===== src/rtl/cordic_pkg.sv =====
// Shared types for the CORDIC job sequencer: mode codes, FSM states and the
// packed job/result records carried through the two FIFOs.
package cordic_pkg;

  localparam int unsigned CJQ_FIXED_WIDTH = 16;
  localparam int unsigned CJQ_SHIFT_W     = $clog2(CJQ_FIXED_WIDTH);
  localparam int unsigned CJQ_TAG_W       = 4;

  localparam logic [1:0] CORDIC_CIRCULAR   = 2'd0;
  localparam logic [1:0] CORDIC_LINEAR     = 2'd1;
  localparam logic [1:0] CORDIC_HYPERBOLIC = 2'd2;

  typedef enum logic [1:0] {
    ST_IDLE,
    ST_ISSUE,
    ST_WAIT,
    ST_DRAIN
  } cjq_state_t;

  typedef struct packed {
    logic [1:0]                 mode;
    logic                       rotating;
    logic [CJQ_SHIFT_W-1:0]     shift;
    logic [CJQ_FIXED_WIDTH-1:0] a;
    logic [CJQ_FIXED_WIDTH-1:0] b;
    logic [CJQ_TAG_W-1:0]       tag;
  } cjq_job_t;

  typedef struct packed {
    logic [CJQ_FIXED_WIDTH-1:0] out1;
    logic [CJQ_FIXED_WIDTH-1:0] out2;
    logic [CJQ_TAG_W-1:0]       tag;
    logic                       err;
  } cjq_res_t;

endpackage


===== src/rtl/sync_fifo.sv =====
// Single-clock FIFO with synchronous reset and flush. A push while full is
// accepted only when a pop happens on the same edge.
module sync_fifo #(
  parameter int unsigned WIDTH = 8,
  parameter int unsigned DEPTH = 4
) (
  input  logic                   clk,
  input  logic                   rst,
  input  logic                   flush,
  input  logic                   push,
  input  logic [WIDTH-1:0]       wr_data,
  input  logic                   pop,
  output logic [WIDTH-1:0]       rd_data,
  output logic                   full,
  output logic                   empty,
  output logic [$clog2(DEPTH):0] count
);

  localparam int unsigned PTR_W = $clog2(DEPTH);
  localparam logic [PTR_W:0] FULL_CNT = (PTR_W+1)'(DEPTH);

  logic [WIDTH-1:0] r_mem [DEPTH];
  logic [PTR_W-1:0] r_wr_ptr;
  logic [PTR_W-1:0] r_rd_ptr;
  logic [PTR_W:0]   r_count;
  logic             w_wr;
  logic             w_rd;

  assign w_rd    = pop && !empty;
  assign w_wr    = push && (!full || w_rd);
  assign full    = (r_count == FULL_CNT);
  assign empty   = (r_count == '0);
  assign count   = r_count;
  assign rd_data = r_mem[r_rd_ptr];

  // Pointer and occupancy bookkeeping; flush behaves like reset.
  always_ff @(posedge clk) begin
    if (rst || flush) begin
      r_wr_ptr <= '0;
      r_rd_ptr <= '0;
      r_count  <= '0;
    end else begin
      if (w_wr) r_wr_ptr <= r_wr_ptr + PTR_W'(1);
      if (w_rd) r_rd_ptr <= r_rd_ptr + PTR_W'(1);
      case ({w_wr, w_rd})
        2'b10:   r_count <= r_count + (PTR_W+1)'(1);
        2'b01:   r_count <= r_count - (PTR_W+1)'(1);
        default: r_count <= r_count;
      endcase
    end
  end

  // Storage write; contents need no reset since empty gates every reader.
  always_ff @(posedge clk) begin
    if (w_wr) r_mem[r_wr_ptr] <= wr_data;
  end

endmodule


===== src/rtl/cordic_job_queue.sv =====
// Job/result sequencer in front of the iterative CORDIC core: queues operand
// jobs, issues them one at a time, and collects tagged results.
module cordic_job_queue
  import cordic_pkg::*;
#(
  parameter int unsigned FIXED_WIDTH = CJQ_FIXED_WIDTH,
  parameter int unsigned SHIFT_W     = $clog2(FIXED_WIDTH),
  parameter int unsigned DEPTH       = 4,
  parameter int unsigned TAG_W       = CJQ_TAG_W,
  parameter int unsigned TIMEOUT     = 64
) (
  input  logic                     clk,
  input  logic                     rst,
  input  logic                     job_valid,
  output logic                     job_ready,
  input  logic [1:0]               job_mode,
  input  logic                     job_rotating,
  input  logic [SHIFT_W-1:0]       job_shift,
  input  logic [FIXED_WIDTH-1:0]   job_a,
  input  logic [FIXED_WIDTH-1:0]   job_b,
  output logic                     core_start,
  output logic [1:0]               core_mode,
  output logic                     core_rotating,
  output logic [SHIFT_W-1:0]       core_shift,
  output logic [FIXED_WIDTH-1:0]   core_a,
  output logic [FIXED_WIDTH-1:0]   core_b,
  input  logic                     core_done,
  input  logic [FIXED_WIDTH-1:0]   core_out1,
  input  logic [FIXED_WIDTH-1:0]   core_out2,
  output logic                     res_valid,
  input  logic                     res_ready,
  output logic [FIXED_WIDTH-1:0]   res_out1,
  output logic [FIXED_WIDTH-1:0]   res_out2,
  output logic [TAG_W-1:0]         res_tag,
  output logic                     res_err,
  input  logic                     flush,
  output logic [$clog2(DEPTH):0]   job_count,
  output logic [$clog2(DEPTH):0]   res_count,
  output logic                     busy,
  output logic                     spurious_err,
  output logic                     irq
);

  localparam int unsigned TO_W    = $clog2(TIMEOUT);
  localparam logic [TO_W-1:0] TO_LAST = TO_W'(TIMEOUT - 1);
  localparam int unsigned JOB_W   = $bits(cjq_job_t);
  localparam int unsigned RES_W   = $bits(cjq_res_t);

  cjq_state_t r_state;
  cjq_state_t w_state_nxt;

  cjq_job_t w_job_in;
  cjq_job_t w_job_head;
  cjq_res_t w_res_in;
  cjq_res_t w_res_head;

  logic w_job_push;
  logic w_job_pop;
  logic w_job_full;
  logic w_job_empty;
  logic w_res_push;
  logic w_res_pop;
  logic w_res_full;
  logic w_res_empty;
  logic w_timeout;

  logic [TAG_W-1:0]       r_tag_ctr;
  logic [TAG_W-1:0]       r_cur_tag;
  logic [TO_W-1:0]        r_to_ctr;
  logic                   r_core_start;
  logic                   r_spurious;
  logic [1:0]             r_core_mode;
  logic                   r_core_rotating;
  logic [SHIFT_W-1:0]     r_core_shift;
  logic [FIXED_WIDTH-1:0] r_core_a;
  logic [FIXED_WIDTH-1:0] r_core_b;

  // A job offered on a flush edge is dropped.
  assign w_job_push = job_valid && !w_job_full && !flush;
  assign w_res_pop  = res_ready && !w_res_empty;
  assign w_timeout  = (r_to_ctr == TO_LAST);

  // Pack the incoming job together with its sequence tag.
  always_comb begin
    w_job_in          = '0;
    w_job_in.mode     = job_mode;
    w_job_in.rotating = job_rotating;
    w_job_in.shift    = job_shift;
    w_job_in.a        = job_a;
    w_job_in.b        = job_b;
    w_job_in.tag      = r_tag_ctr;
  end

  sync_fifo #(
    .WIDTH (JOB_W),
    .DEPTH (DEPTH)
  ) u_job_fifo (
    .clk     (clk),
    .rst     (rst),
    .flush   (flush),
    .push    (w_job_push),
    .wr_data (w_job_in),
    .pop     (w_job_pop),
    .rd_data (w_job_head),
    .full    (w_job_full),
    .empty   (w_job_empty),
    .count   (job_count)
  );

  sync_fifo #(
    .WIDTH (RES_W),
    .DEPTH (DEPTH)
  ) u_res_fifo (
    .clk     (clk),
    .rst     (rst),
    .flush   (flush),
    .push    (w_res_push),
    .wr_data (w_res_in),
    .pop     (w_res_pop),
    .rd_data (w_res_head),
    .full    (w_res_full),
    .empty   (w_res_empty),
    .count   (res_count)
  );

  // Next-state logic plus the FIFO pop/push strobes it owns.
  always_comb begin
    w_state_nxt = r_state;
    w_job_pop   = 1'b0;
    w_res_push  = 1'b0;
    w_res_in    = '0;
    case (r_state)
      ST_IDLE: begin
        // A free result slot is required so a finished job can always land.
        if (!flush && !w_job_empty && !w_res_full) begin
          w_job_pop   = 1'b1;
          w_state_nxt = ST_ISSUE;
        end
      end
      ST_ISSUE: begin
        w_state_nxt = flush ? ST_DRAIN : ST_WAIT;
      end
      ST_WAIT: begin
        if (core_done || w_timeout) begin
          // Completion on a flush edge is simply discarded; the core is free.
          w_state_nxt   = ST_IDLE;
          w_res_push    = !flush;
          w_res_in.out1 = core_done ? core_out1 : '0;
          w_res_in.out2 = core_done ? core_out2 : '0;
          w_res_in.tag  = r_cur_tag;
          w_res_in.err  = !core_done;
        end else if (flush) begin
          w_state_nxt = ST_DRAIN;
        end
      end
      ST_DRAIN: begin
        if (core_done || w_timeout) w_state_nxt = ST_IDLE;
      end
      default: w_state_nxt = ST_IDLE;
    endcase
  end

  // State register.
  always_ff @(posedge clk) begin
    if (rst) r_state <= ST_IDLE;
    else     r_state <= w_state_nxt;
  end

  // Operand registers load on dispatch and hold through WAIT/DRAIN; the start
  // pulse is registered out of ISSUE so the core sees settled operands, and it
  // is withheld when ISSUE is flushed so DRAIN never overlaps a fresh start.
  always_ff @(posedge clk) begin
    if (rst) begin
      r_core_start    <= 1'b0;
      r_core_mode     <= '0;
      r_core_rotating <= 1'b0;
      r_core_shift    <= '0;
      r_core_a        <= '0;
      r_core_b        <= '0;
      r_cur_tag       <= '0;
    end else begin
      r_core_start <= (r_state == ST_ISSUE) && !flush;
      if (w_job_pop) begin
        r_core_mode     <= w_job_head.mode;
        r_core_rotating <= w_job_head.rotating;
        r_core_shift    <= w_job_head.shift;
        r_core_a        <= w_job_head.a;
        r_core_b        <= w_job_head.b;
        r_cur_tag       <= w_job_head.tag;
      end
    end
  end

  // Sequence tag for accepted jobs; survives flush.
  always_ff @(posedge clk) begin
    if (rst)             r_tag_ctr <= '0;
    else if (w_job_push) r_tag_ctr <= r_tag_ctr + TAG_W'(1);
  end

  // Cycles spent waiting on the core, cleared while issuing.
  always_ff @(posedge clk) begin
    if (rst)                                           r_to_ctr <= '0;
    else if (r_state == ST_ISSUE)                      r_to_ctr <= '0;
    else if (r_state == ST_WAIT || r_state == ST_DRAIN) r_to_ctr <= r_to_ctr + TO_W'(1);
  end

  // Sticky flag for a done pulse when no computation is outstanding.
  always_ff @(posedge clk) begin
    if (rst) r_spurious <= 1'b0;
    else if (core_done && (r_state == ST_IDLE || r_state == ST_ISSUE)) r_spurious <= 1'b1;
  end

  assign job_ready     = !w_job_full;
  assign core_start    = r_core_start;
  assign core_mode     = r_core_mode;
  assign core_rotating = r_core_rotating;
  assign core_shift    = r_core_shift;
  assign core_a        = r_core_a;
  assign core_b        = r_core_b;
  assign res_valid     = !w_res_empty;
  assign res_out1      = w_res_empty ? '0 : w_res_head.out1;
  assign res_out2      = w_res_empty ? '0 : w_res_head.out2;
  assign res_tag       = w_res_empty ? '0 : w_res_head.tag;
  assign res_err       = w_res_empty ? 1'b0 : w_res_head.err;
  assign busy          = (r_state != ST_IDLE);
  assign spurious_err  = r_spurious;
  assign irq           = !w_res_empty;

endmodule


===== config.mk =====
export PLATFORM = ihp-sg13g2
export DESIGN_NAME = cordic_job_queue
export DESIGN_NICKNAME = d
export VERILOG_FILES = /design/src/rtl/cordic_pkg.sv /design/src/rtl/sync_fifo.sv /design/src/rtl/cordic_job_queue.sv
export SDC_FILE = /design/constraint.sdc
export NUM_CORES = 1
export LEC_CHECK = 0
export ABC_AREA = 1
export BUFFER_PORTS_ARGS = -buffer_cell sg13g2_buf_4
export CORE_MARGIN = 30
export CORE_UTILIZATION = 40
export CTS_BUF_LIST = sg13g2_buf_8
export CTS_CLUSTER_SIZE = 7
export DETAILED_ROUTE_END_ITERATION = 8
export GPL_ROUTABILITY_DRIVEN = 0
export PLACE_DENSITY = 0.57
export SLEW_MARGIN = 5
export SYNTH_ARGS = -nofsm -noshare
export SYNTH_HDL_FRONTEND = slang
export SYNTH_SLANG_ARGS = --single-unit

===== constraint.sdc =====
create_clock -name clk -period 2.06 [get_ports clk]
set_input_delay 0.618 -clock clk [delete_from_list [all_inputs] [get_ports clk]]
set_output_delay 0.618 -clock clk [all_outputs]
set_load 0.01 [all_outputs]

==> reports/metrics.csv, run 1 <==
stage,metric,value,unit
status,outcome,"complete, but fails checks",
status,violations,fanout limit,
layout,finalNetCount,2802,
yosys,synth_cells,1989,
timing,fmax,0.524,GHz
worst_setup_path,path_delay_family,buffers and inverters,
timing,worst_pin_slew,345,ps
timing,setup_viol,0,
routing,firstDrtPassIters,5,
layout,drive_gt1_share,13.1,%
routing,routed_wl,65.2,mm
worst_hold_path,hold_path_class,reg2reg,
cts,cts_buffers,74,
timing,period_share,92.7,%
layout,ff_latch_area,19300,sq um
worst_setup_path,critPathSlowestCell,dfrbpq_2,
cts,cts-htree-levels,4,
cts,clk_latency,340,ps
timing,drv_slew,0,
cts,cts.sinks,393,
job,max-cap-violations,0,
worst_setup_path,cpPeakStageDelay,230,ps
floorplan,start_util,40.4,%
timing,relSlewSlack,86.3,%
placement,dp.cells,2645,
yosys,synth_most_common_cell,o21ai_1,
cts,cts_max_path_buffers,3,
worst_setup_path,crit_required,1440,ps
yosys,yosys_most_used_dff,dfrbpq_1,
grt,grt_pass1_wl,102,mm
routing,via_per_inst,5.33,
cts,cts_tree,done,
floorplan,dieArea,122000,sq um
timing,rsz0062_at_grt,false,
timing,hold_viol_final,0,
floorplan,dieHeight,349,um
floorplan,row_count,76,
worst_setup_path,crit_chain,inv_2 > buf_4 > buf_2 > buf_2 > a21oi_1 > o21ai_1 > a21oi_1 > buf_4,
routing,top_layer_used,Metal4,
cts,cts_root_buf,buf_8,
yosys,ys.warnings.count,1,
power,power.leakage,2820,nW
grt,grt_overflow,0,
worst_setup_path,crit_fanout,8,
yosys,synthTopCellsByArea,"dfrbpq_1, o21ai_1, nand2_1",
routing,route.metal3.wl,29.8,mm
layout,fillCellCount,4819,
routing,antenna_left,0,
power,vdd_drop_max,11.5,mV
cts,cts_hold_buffers,0,
routing,drt_iter0_drc,479,
placement,portBuffers,164,
timing,fin_worst_skew,9.93,ps
timing,drv_fanout,1,
layout,layout-area-overhead-vs-synth,23.6,%
yosys,yosysTopAreaCellShare,57.4,%
floorplan,core,83000,sq um
yosys,synth_commonest_cells,"o21ai_1, dfrbpq_1, nand2_1, a21oi_1, inv_1",
yosys,syn_avg_cell_area,16.9,sq um
worst_setup_path,cp.buffers_inverters,5,
power,powerDensity,391,nW/um^2
floorplan,io_pins,165,
timing,min_period,1910,ps
floorplan,well_tap_count,0,
grt,grt_usage,6.98,%
grt,grt_max_degree,17,
routing,vias,14600,
placement,hpwl,51.2,mm
routing,drc,0,
worst_setup_path,worstSetupStartpointType,flip-flop,
grt,antenna_found_initial,0,
yosys,synth_cell_types,25,
routing,wl_metal4,767,um
worst_setup_path,crit_arrival,1290,ps
layout,diodes,0,
worst_setup_path,cp-end-kind,output pin,
yosys,yosysSeqAreaShare,57.4,%
routing,route.detailed.wl_per_inst,23.9,um
grt,grt_pass1_vias,15300,
yosys,syn_area,33500,sq um
layout,multi_input_area,11300,sq um
yosys,yosys.area.top_type,dfrbpq_1,
cts,clk_transition_reported_paths,30,ps
yosys,ys_ff_latch,393,
timing,fin_tns_setup,0,ps
worst_setup_path,critical_path_class,reg2out,
floorplan,die_w,349,um
layout,final_cell_count_no_fill,2732,
routing,wl_metal2,34.6,mm
## final timing paths
| check | from | slack (ps) | end | cells past startpoint |
|---|---|---|---|---|
| worst max-delay path | flip-flop | 150 | res_out1[9] | 8 |
| worst min register to register | r_tag_ctr[3] | 280 | u_job_fifo.r_mem[3][3] | 2 |
| worst max register to register | u_job_fifo.count[0] | 460 | u_job_fifo.r_mem[1][10] | 10 |
| worst min-delay path | r_tag_ctr[3] | 280 | u_job_fifo.r_mem[3][3] | 2 |
## cell usage in the layout, fill, tap and decap left out
cell        n
nor2b_1    36
buf_4     187
a22oi_1     1
nor3_2      2
inv_4       1
nand4_1     1
dfrbpq_1  391
buf_1     165
buf_8     107
mux2_1     81
nand3_1    13
tiehi     393
nand2b_1    4
nor3_1     23
nor2b_2     1
inv_2       4
nand2_2     3
nor2_2      6
a21oi_1   243
a21oi_2    13
nor2_1     23
dfrbpq_2    2
inv_1     229
xnor2_1     2
nand2_1   319
buf_2      32
o21ai_1   450
## timing repair
action                                  in CTS  in global routing
gates resized for setup                     15                 41
pin swaps                                    0                  4
setup buffers                                2                  2
endpoints found under the setup margin      37                 34
hold endpoints to repair                     0                  0
## cells by family after synthesis
| logic type | synth area share (%) |
|---|---|
| AOI/OAI and AO/OA | 19.2 |
| xor gates and xnor gates | 0.0866 |
| buffers and inverters | 9.01 |
| DFF | 57.4 |
| muxes | 4.38 |
| other | 0.0217 |
| and+or+nand+nor | 9.90 |
## power by group
group | internal [mW] | total, mW | switching [mW]
Sequential | 10.4 | 10.5 | 0.129
Clock | 2.89 | 4.96 | 2.06
Combinational | 0.335 | 0.731 | 0.396
## routing by layer
metal   up-vias  GRT usage, %
Metal1     8000             -
Metal2     6432          16.6
Metal3      137          11.7
Metal4        0             0
Metal5        -             0
## registers in the layout (all words and copies together) (netlist names), 3 cells and up, named ones only
signal	cells
core_a	16
core_b	16
core_shift	4
r_cur_tag	4
r_tag_ctr	4
r_to_ctr	6
u_job_fifo.count	3
u_job_fifo.r_mem	172
u_res_fifo.count	3
u_res_fifo.r_mem	148
## metrics by stage
| stage | utilization (%) | power (mW) | hold slack [ps] | setup WS [ps] | cell area, sq um |
|---|---|---|---|---|---|
| 2_1_floorplan | - | 11.0 | 267 | 524 | 36400 |
| 3_3_place_gp | 47.3 | 11.3 | 276 | 193 | 39300 |
| 3_5_place_dp | 47.3 | 11.3 | 280 | 159 | 39300 |
| 4_1_cts | 49.7 | 16.3 | 279 | 0.0977 | 41200 |
| 5_1_grt | 49.9 | 16.7 | 301 | 5.07 | 41400 |
| 6_report | 49.9 | 16.2 | 284 | 151 | 41400 |
## tightest hold or removal path, cell delays in order (launching register included)
cell and delay, ps:
dfrbpq_1 170, nand2_1 40, o21ai_1 40
## final cells by class
cell class | count | share of cell area, %
repair buffers | 410 | 11.6
inverters | 232 | 3.07
clock inverters | 2 | 0.0394
tie cells | 393 | 6.88
flip-flops and latches | 393 | 46.5
multi-input cells | 1221 | 27.3
clock buffers | 81 | 4.61
Note: power is estimated with default switching activity, not from simulation.
==> run 2: changes to the inputs <==
==> constraint.sdc (replaced) <==
create_clock -name clk -period 2 [get_ports clk]
set_input_delay 0.6 -clock clk [delete_from_list [all_inputs] [get_ports clk]]
set_output_delay 0.6 -clock clk [all_outputs]
set_load 0.01 [all_outputs]
==> run 2 against run 1 <==
Sequential power is essentially flat. Hold slack gained 3.4 ps. Utilization shrank 0.15 points. Routed wire length grew 0.30%. Cell count is essentially flat. The run still ends with fanout limit unresolved. Critical path depth is the same. First-iteration DRC count grew 41%. Flip-flop and latch count is the same. Register-to-register slack lost 50 ps.
==> reports/metrics.csv, run 2 (synthesis results as in run 1) <==
stage,metric,value,unit,change
floorplan,die_w,349,um,unchanged
worst_setup_path,crit_fanout,7,,was 8
worst_setup_path,reg2reg_depth,9,,was 10
grt,grt_overflow,0,,unchanged
layout,fillCellCount,4866,,was 4819
timing,drv_fanout,1,,unchanged
routing,via_per_inst,5.37,,was 5.33
routing,drt_iter0_drc,676,,was 479
floorplan,well_tap_count,0,,unchanged
cts,cts_root_buf,buf_8,,unchanged
cts,cts.sinks,393,,unchanged
power,pwr-share-clk,30.6,%,about the same
worst_setup_path,crit_required,1400,ps,was 1440 ps
placement,dp.cells,2647,,was 2645
layout,final_cell_count_no_fill,2731,,was 2732
layout,finalNetCount,2801,,was 2802
power,powerDensity,404,nW/um^2,was 391 nW/um^2
routing,vias,14700,,was 14.6k
worst_hold_path,hold_path_class,reg2reg,,unchanged
layout,diodes,0,,unchanged
routing,drc,0,,unchanged
layout,fin_area,41300,sq um,was 41400 sq um
worst_setup_path,crit_arrival,1270,ps,was 1290 ps
timing,whs,287,ps,was 284 ps
timing,worst_pin_slew,332,ps,was 345 ps
worst_setup_path,worstSetupStartpointType,flip-flop,,unchanged
grt,grt_usage,6.96,%,was 6.98%
timing,fin_tns_setup,0,ps,unchanged
timing,period_share,93.3,%,
grt,antenna_found_initial,0,,unchanged
layout,final_cell_mix,"o21ai_1, tiehi, dfrbpq_1, nand2_1, a21oi_1",,unchanged
layout,layout-area-overhead-vs-synth,23.3,%,was 23.6%
floorplan,start_util,40.4,%,unchanged
floorplan,core,83000,sq um,unchanged
cts,cts_tree,done,,unchanged
routing,antenna_left,0,,unchanged
cts,clk_latency,340,ps,about the same
worst_hold_path,holdPathStages,2,,unchanged
timing,setup_viol,0,,unchanged
power,pwr-share-comb,4.5,%,about the same
placement,portBuffers,164,,unchanged
cts,cts-htree-levels,4,,unchanged
worst_setup_path,cp-end-kind,output pin,,unchanged
worst_setup_path,critical_path_class,reg2out,,unchanged
status,outcome,"complete, but fails checks",,unchanged
timing,fin_worst_skew,9.79,ps,was 9.93 ps
cts,cts_buffers,74,,unchanged
power,internal_power,14.0,mW,was 13.6 mW
cts,clk_transition_reported_paths,30,ps,about the same
power,swShare,16.0,%,about the same
floorplan,dieHeight,349,um,unchanged
timing,hold_viol_final,0,,unchanged
power,switchingPower,2.66,mW,was 2.59 mW
job,max-cap-violations,0,,unchanged
grt,grt_max_degree,17,,unchanged
layout,drive_gt1_share,13.2,%,was 13.1%
timing,drv_slew,0,,unchanged
status,violations,fanout limit,,unchanged
grt,grt_pass1_wl,101,mm,was 102 mm
grt,grt_pass1_vias,15500,,was 15.3k
routing,route.detailed.wl_per_inst,23.9,um,about the same
floorplan,io_pins,165,,unchanged
layout,mostFrequentLayoutCell,o21ai_1,,unchanged
layout,largest_reg_flops,172,,unchanged
timing,relSlewSlack,86.8,%,was 86.3%
timing,rsz0062_at_grt,true,,was false
routing,firstDrtPassIters,4,,was 5
power,vdd_drop_max,12.4,mV,was 11.5 mV
routing,routed_wl,65.4,mm,was 65.2 mm
power,power,16.7,mW,was 16.2 mW
power,power.leakage,2820,nW,about the same
layout,largestRegisters,"u_job_fifo.r_mem x172, u_res_fifo.r_mem x148",,unchanged
power,pwr-share-seq,65.0,%,was 64.9%
layout,regMostFlops,u_job_fifo.r_mem,,unchanged
timing,fmax,0.536,GHz,
placement,placed_cell_area,39200,sq um,was 39300 sq um
floorplan,row_count,76,,unchanged
floorplan,dieArea,122000,sq um,unchanged
timing,min_period,1870,ps,
cts,cts_max_path_buffers,3,,unchanged
placement,hpwl,51.3,mm,was 51.2 mm
[run 2: cell count changes in the layout (fill, tap and decap cells not counted), moves of 2 or more]
cell	before	now
a21oi_2	13	16
buf_4	187	184
a21oi_1	243	240
buf_8	107	99
buf_2	32	42
inv_2	4	2
[run 2: stage by stage]
stage          util, %  setup slack (ps)
2_1_floorplan        -               482
3_3_place_gp      47.2               160
3_5_place_dp      47.2               144
4_1_cts           49.6             -24.6
5_1_grt           49.8             -9.17
6_report          49.8               134
[run 2: timing repair]
action | in CTS | in global routing
setup buffers | 0 | 1
endpoints found under the setup margin | 37 | 34
resized for setup | 15 | 35
pin swaps | 0 | 2
hold buffers | 0 | 0
[run 2: final timing paths]
kind | startpoint | endpoint | slack (ps)
max | flip-flop | res_out1[14] | 130
min | u_job_fifo.r_mem[1][7] | u_job_fifo.r_mem[1][7] | 290
max reg2reg | u_job_fifo.count[1] | u_job_fifo.r_mem[0][23] | 410
min reg2reg | u_job_fifo.r_mem[1][7] | u_job_fifo.r_mem[1][7] | 290
[run 2: critical path: stages, from the launching register on]
cell      delay, ps
dfrbpq_2        200
inv_1            60
buf_8            90
buf_2            90
buf_1           100
a21oi_1          80
o21ai_1          60
a21oi_1         100
buf_4           130
[run 2: routing by layer]
metal / part of all wire (%) / wire length [um] / GRT usage [%]
Metal5: 0 / 0 / 0
Metal4: 1.7 / 1100 / 0.0243
Metal3: 45 / 29600 / 11.5
Metal2: 53 / 34700 / 16.8
[run 2: cell type report]
class / instances / area (sq um) / area share, %
inverter: 232 / 1270 / 3.08
clock buffer: 81 / 1910 / 4.62
clock inverter: 2 / 16.3 / 0.0395
timing repair buffer: 409 / 4670 / 11.3
multi-input combinational: 1221 / 11300 / 27.4
tie: 393 / 2850 / 6.90
sequential: 393 / 19300 / 46.6
[run 2: power groups by stage]
stage | logic [mW] | registers [mW] | clock network, mW
3_3_place_gp | 0.728 | 10.9 | 0
5_1_grt | 0.848 | 10.9 | 5.50
4_1_cts | 0.745 | 10.8 | 5.20
2_1_floorplan | 0.476 | 10.9 | 0
6_report | 0.747 | 10.8 | 5.10
3_5_place_dp | 0.740 | 10.9 | 0
==> run 3: changes to the inputs <==
==> constraint.sdc (replaced) <==
create_clock -name clk -period 2 [get_ports clk]
set_input_delay 0.3 -clock clk [delete_from_list [all_inputs] [get_ports clk]]
set_output_delay 0.3 -clock clk [all_outputs]
set_load 0.01 [all_outputs]
==> run 3 against run 2 <==
The flow still finishes with violations (fanout limit). Hold slack lost 160 ps. Via count decreased by 1.6%. Count of clock-buffer cells in the layout stayed put. Global-route usage fell by 0.070 points. Critical path type unchanged. Largest cell class unchanged. Combinational power shrank 1%. Utilization down 0.50 points. Maximum frequency grew 6.5%.
==> reports/metrics.csv, run 3 (synthesis results as in run 1) <==
stage,metric,value,unit,change
status,outcome,"complete, but fails checks",,unchanged
status,violations,fanout limit,,unchanged
timing,setup_viol,0,,unchanged
worst_setup_path,worstSetupStartpointType,flip-flop,,unchanged
worst_setup_path,crit_required,1700,ps,was 1400 ps
routing,drt_iter0_drc,508,,was 676
floorplan,well_tap_count,0,,unchanged
power,power.leakage,2820,nW,about the same
timing,fin_ws,247,ps,was 134 ps
timing,hold_viol_final,0,,unchanged
placement,placed_cell_area,38900,sq um,was 39200 sq um
worst_hold_path,holdPathStages,3,,was 2
floorplan,dieArea,122000,sq um,unchanged
floorplan,start_util,40.4,%,unchanged
layout,final_cell_count_no_fill,2724,,was 2731
worst_hold_path,hold_path_end,u_job_fifo.r_mem[3][32],,was u_job_fifo.r_mem[1][7]
layout,post-route-util,49.3,%,was 49.8%
worst_setup_path,cp-end-kind,output pin,,unchanged
layout,largestRegisters,"u_job_fifo.r_mem x172, u_res_fifo.r_mem x148",,unchanged
power,vdd_drop_max,6.66,mV,was 12.4 mV
timing,drv_slew,0,,unchanged
cts,cts-htree-levels,4,,unchanged
timing,worst_pin_slew,357,ps,was 332 ps
routing,antenna_left,0,,unchanged
floorplan,die_w,349,um,unchanged
grt,antenna_found_initial,0,,unchanged
cts,cts_max_path_buffers,3,,unchanged
worst_setup_path,r2r-end,u_job_fifo.r_mem[2][10],,was u_job_fifo.r_mem[0][23]
floorplan,dieHeight,349,um,unchanged
timing,relSlewSlack,85.8,%,was 86.8%
layout,finalNetCount,2794,,was 2801
layout,mostFrequentLayoutCell,o21ai_1,,unchanged
layout,regMostFlops,u_job_fifo.r_mem,,unchanged
layout,layout-area-overhead-vs-synth,22.0,%,was 23.3%
cts,cts_buffers,74,,unchanged
floorplan,core,83000,sq um,unchanged
grt,grt_max_degree,17,,unchanged
worst_setup_path,critical_path_class,reg2out,,unchanged
worst_setup_path,crit_fanout,8,,was 7
floorplan,row_count,76,,unchanged
timing,fmax,0.570,GHz,was 0.536 GHz
cts,cts.sinks,393,,unchanged
grt,grt_pass1_wl,99.9,mm,was 101 mm
worst_setup_path,reg2reg_depth,8,,was 9
timing,period_share,87.6,%,was 93.3%
grt,grt_pass1_vias,15000,,was 15.5k
grt,grt_overflow,0,,unchanged
layout,diodes,0,,unchanged
routing,via_per_inst,5.29,,was 5.37
timing,min_period,1750,ps,was 1870 ps
worst_setup_path,crit_arrival,1450,ps,was 1270 ps
placement,hpwl,50.9,mm,was 51.3 mm
layout,drive_gt1_share,11.2,%,was 13.2%
worst_setup_path,crit_chain,buf_2 > buf_1 > buf_1 > a21oi_1 > o21ai_1 > a21oi_1 > buf_4,,was inv_1 > buf_8 > buf_2 > buf_1 > a21oi_1 > o21ai_1 > a21oi_1 > buf_4
routing,route.detailed.wl_per_inst,23.8,um,was 23.9 um
cts,clk_latency,340,ps,about the same
floorplan,io_pins,165,,unchanged
cts,cts_root_buf,buf_8,,unchanged
power,power,16.7,mW,about the same
cts,cts_tree,done,,unchanged
worst_setup_path,cpPeakStageDelay,240,ps,was 200 ps
placement,dp.cells,2641,,was 2647
layout,largest_reg_flops,172,,unchanged
placement,dp_slack,337,ps,was 144 ps
power,powerDensity,408,nW/um^2,was 404 nW/um^2
layout,final_cell_mix,"o21ai_1, tiehi, dfrbpq_1, nand2_1, a21oi_1",,unchanged
worst_hold_path,hold_path_class,in2reg,,was reg2reg
worst_setup_path,rrSetupSlack,440,ps,was 410 ps
routing,routed_wl,64.8,mm,was 65.4 mm
grt,grt_usage,6.89,%,was 6.96%
timing,fin_tns_setup,0,ps,unchanged
cts,clk_transition_reported_paths,30,ps,about the same
routing,drc,0,,unchanged
timing,fin_worst_skew,11.6,ps,was 9.79 ps
routing,firstDrtPassIters,4,,unchanged
timing,drv_fanout,1,,unchanged
worst_hold_path,hp-start,job_a[12],,was u_job_fifo.r_mem[1][7]
job,max-cap-violations,0,,unchanged
placement,portBuffers,164,,unchanged
timing,rsz0062_at_grt,false,,was true
layout,fin_area,40900,sq um,was 41300 sq um
worst_setup_path,critPathSlowestCell,dfrbpq_2,,unchanged
worst_setup_path,reg2reg_from,u_job_fifo.count[0],,was u_job_fifo.count[1]
timing,whs,123,ps,was 287 ps
routing,vias,14400,,was 14.7k
## run 3: report_power, final
part | total, mW | switching (mW) | internal (mW)
sequential | 10.8 | 0.130 | 10.7
clock | 5.09 | 2.11 | 2.98
combinational | 0.739 | 0.405 | 0.334
## run 3: area by class of cell
class	count	area [sq um]
clock buffers	81	1910
flip-flops and latches	393	19300
multi-input cells	1221	11200
clock inverters	2	16.3
inverters	232	1270
tie cells	393	2850
fillers	4932	42100
repair buffers	402	4350
## run 3: timing repair
item / in CTS / in global routing
setup buffers: 0 / 0
resized for setup: 0 / 9
setup endpoints to repair: 0 / 34
hold buffers: 0 / 0
## run 3: worst max-delay path: cells and delay by family (launching register included)
family / cells / cell delay (ps)
buffers and inverters: 4 / 590
AOI/OAI and AO/OA: 3 / 260
DFF: 1 / 240
## run 3: how the worst max path moves through the flow
stage | startpoint | endpoint | cells past startpoint
floorplan | u_res_fifo.count[0] | res_out1[10] | 6
global placement | job_valid | u_job_fifo.r_mem[2][29] | 8
detailed placement | job_valid | u_job_fifo.r_mem[2][10] | 8
CTS | flip-flop | res_out2[5] | 7
global route | u_res_fifo.count[0] | res_out2[10] | 6
finish | flip-flop | res_out2[8] | 7
## run 3: layer usage
layer / wire length, um / track usage [%]
Metal2: 34300 / 16.5
Metal4: 844 / 0
Metal5: 0 / 0
Metal3: 29600 / 11.5
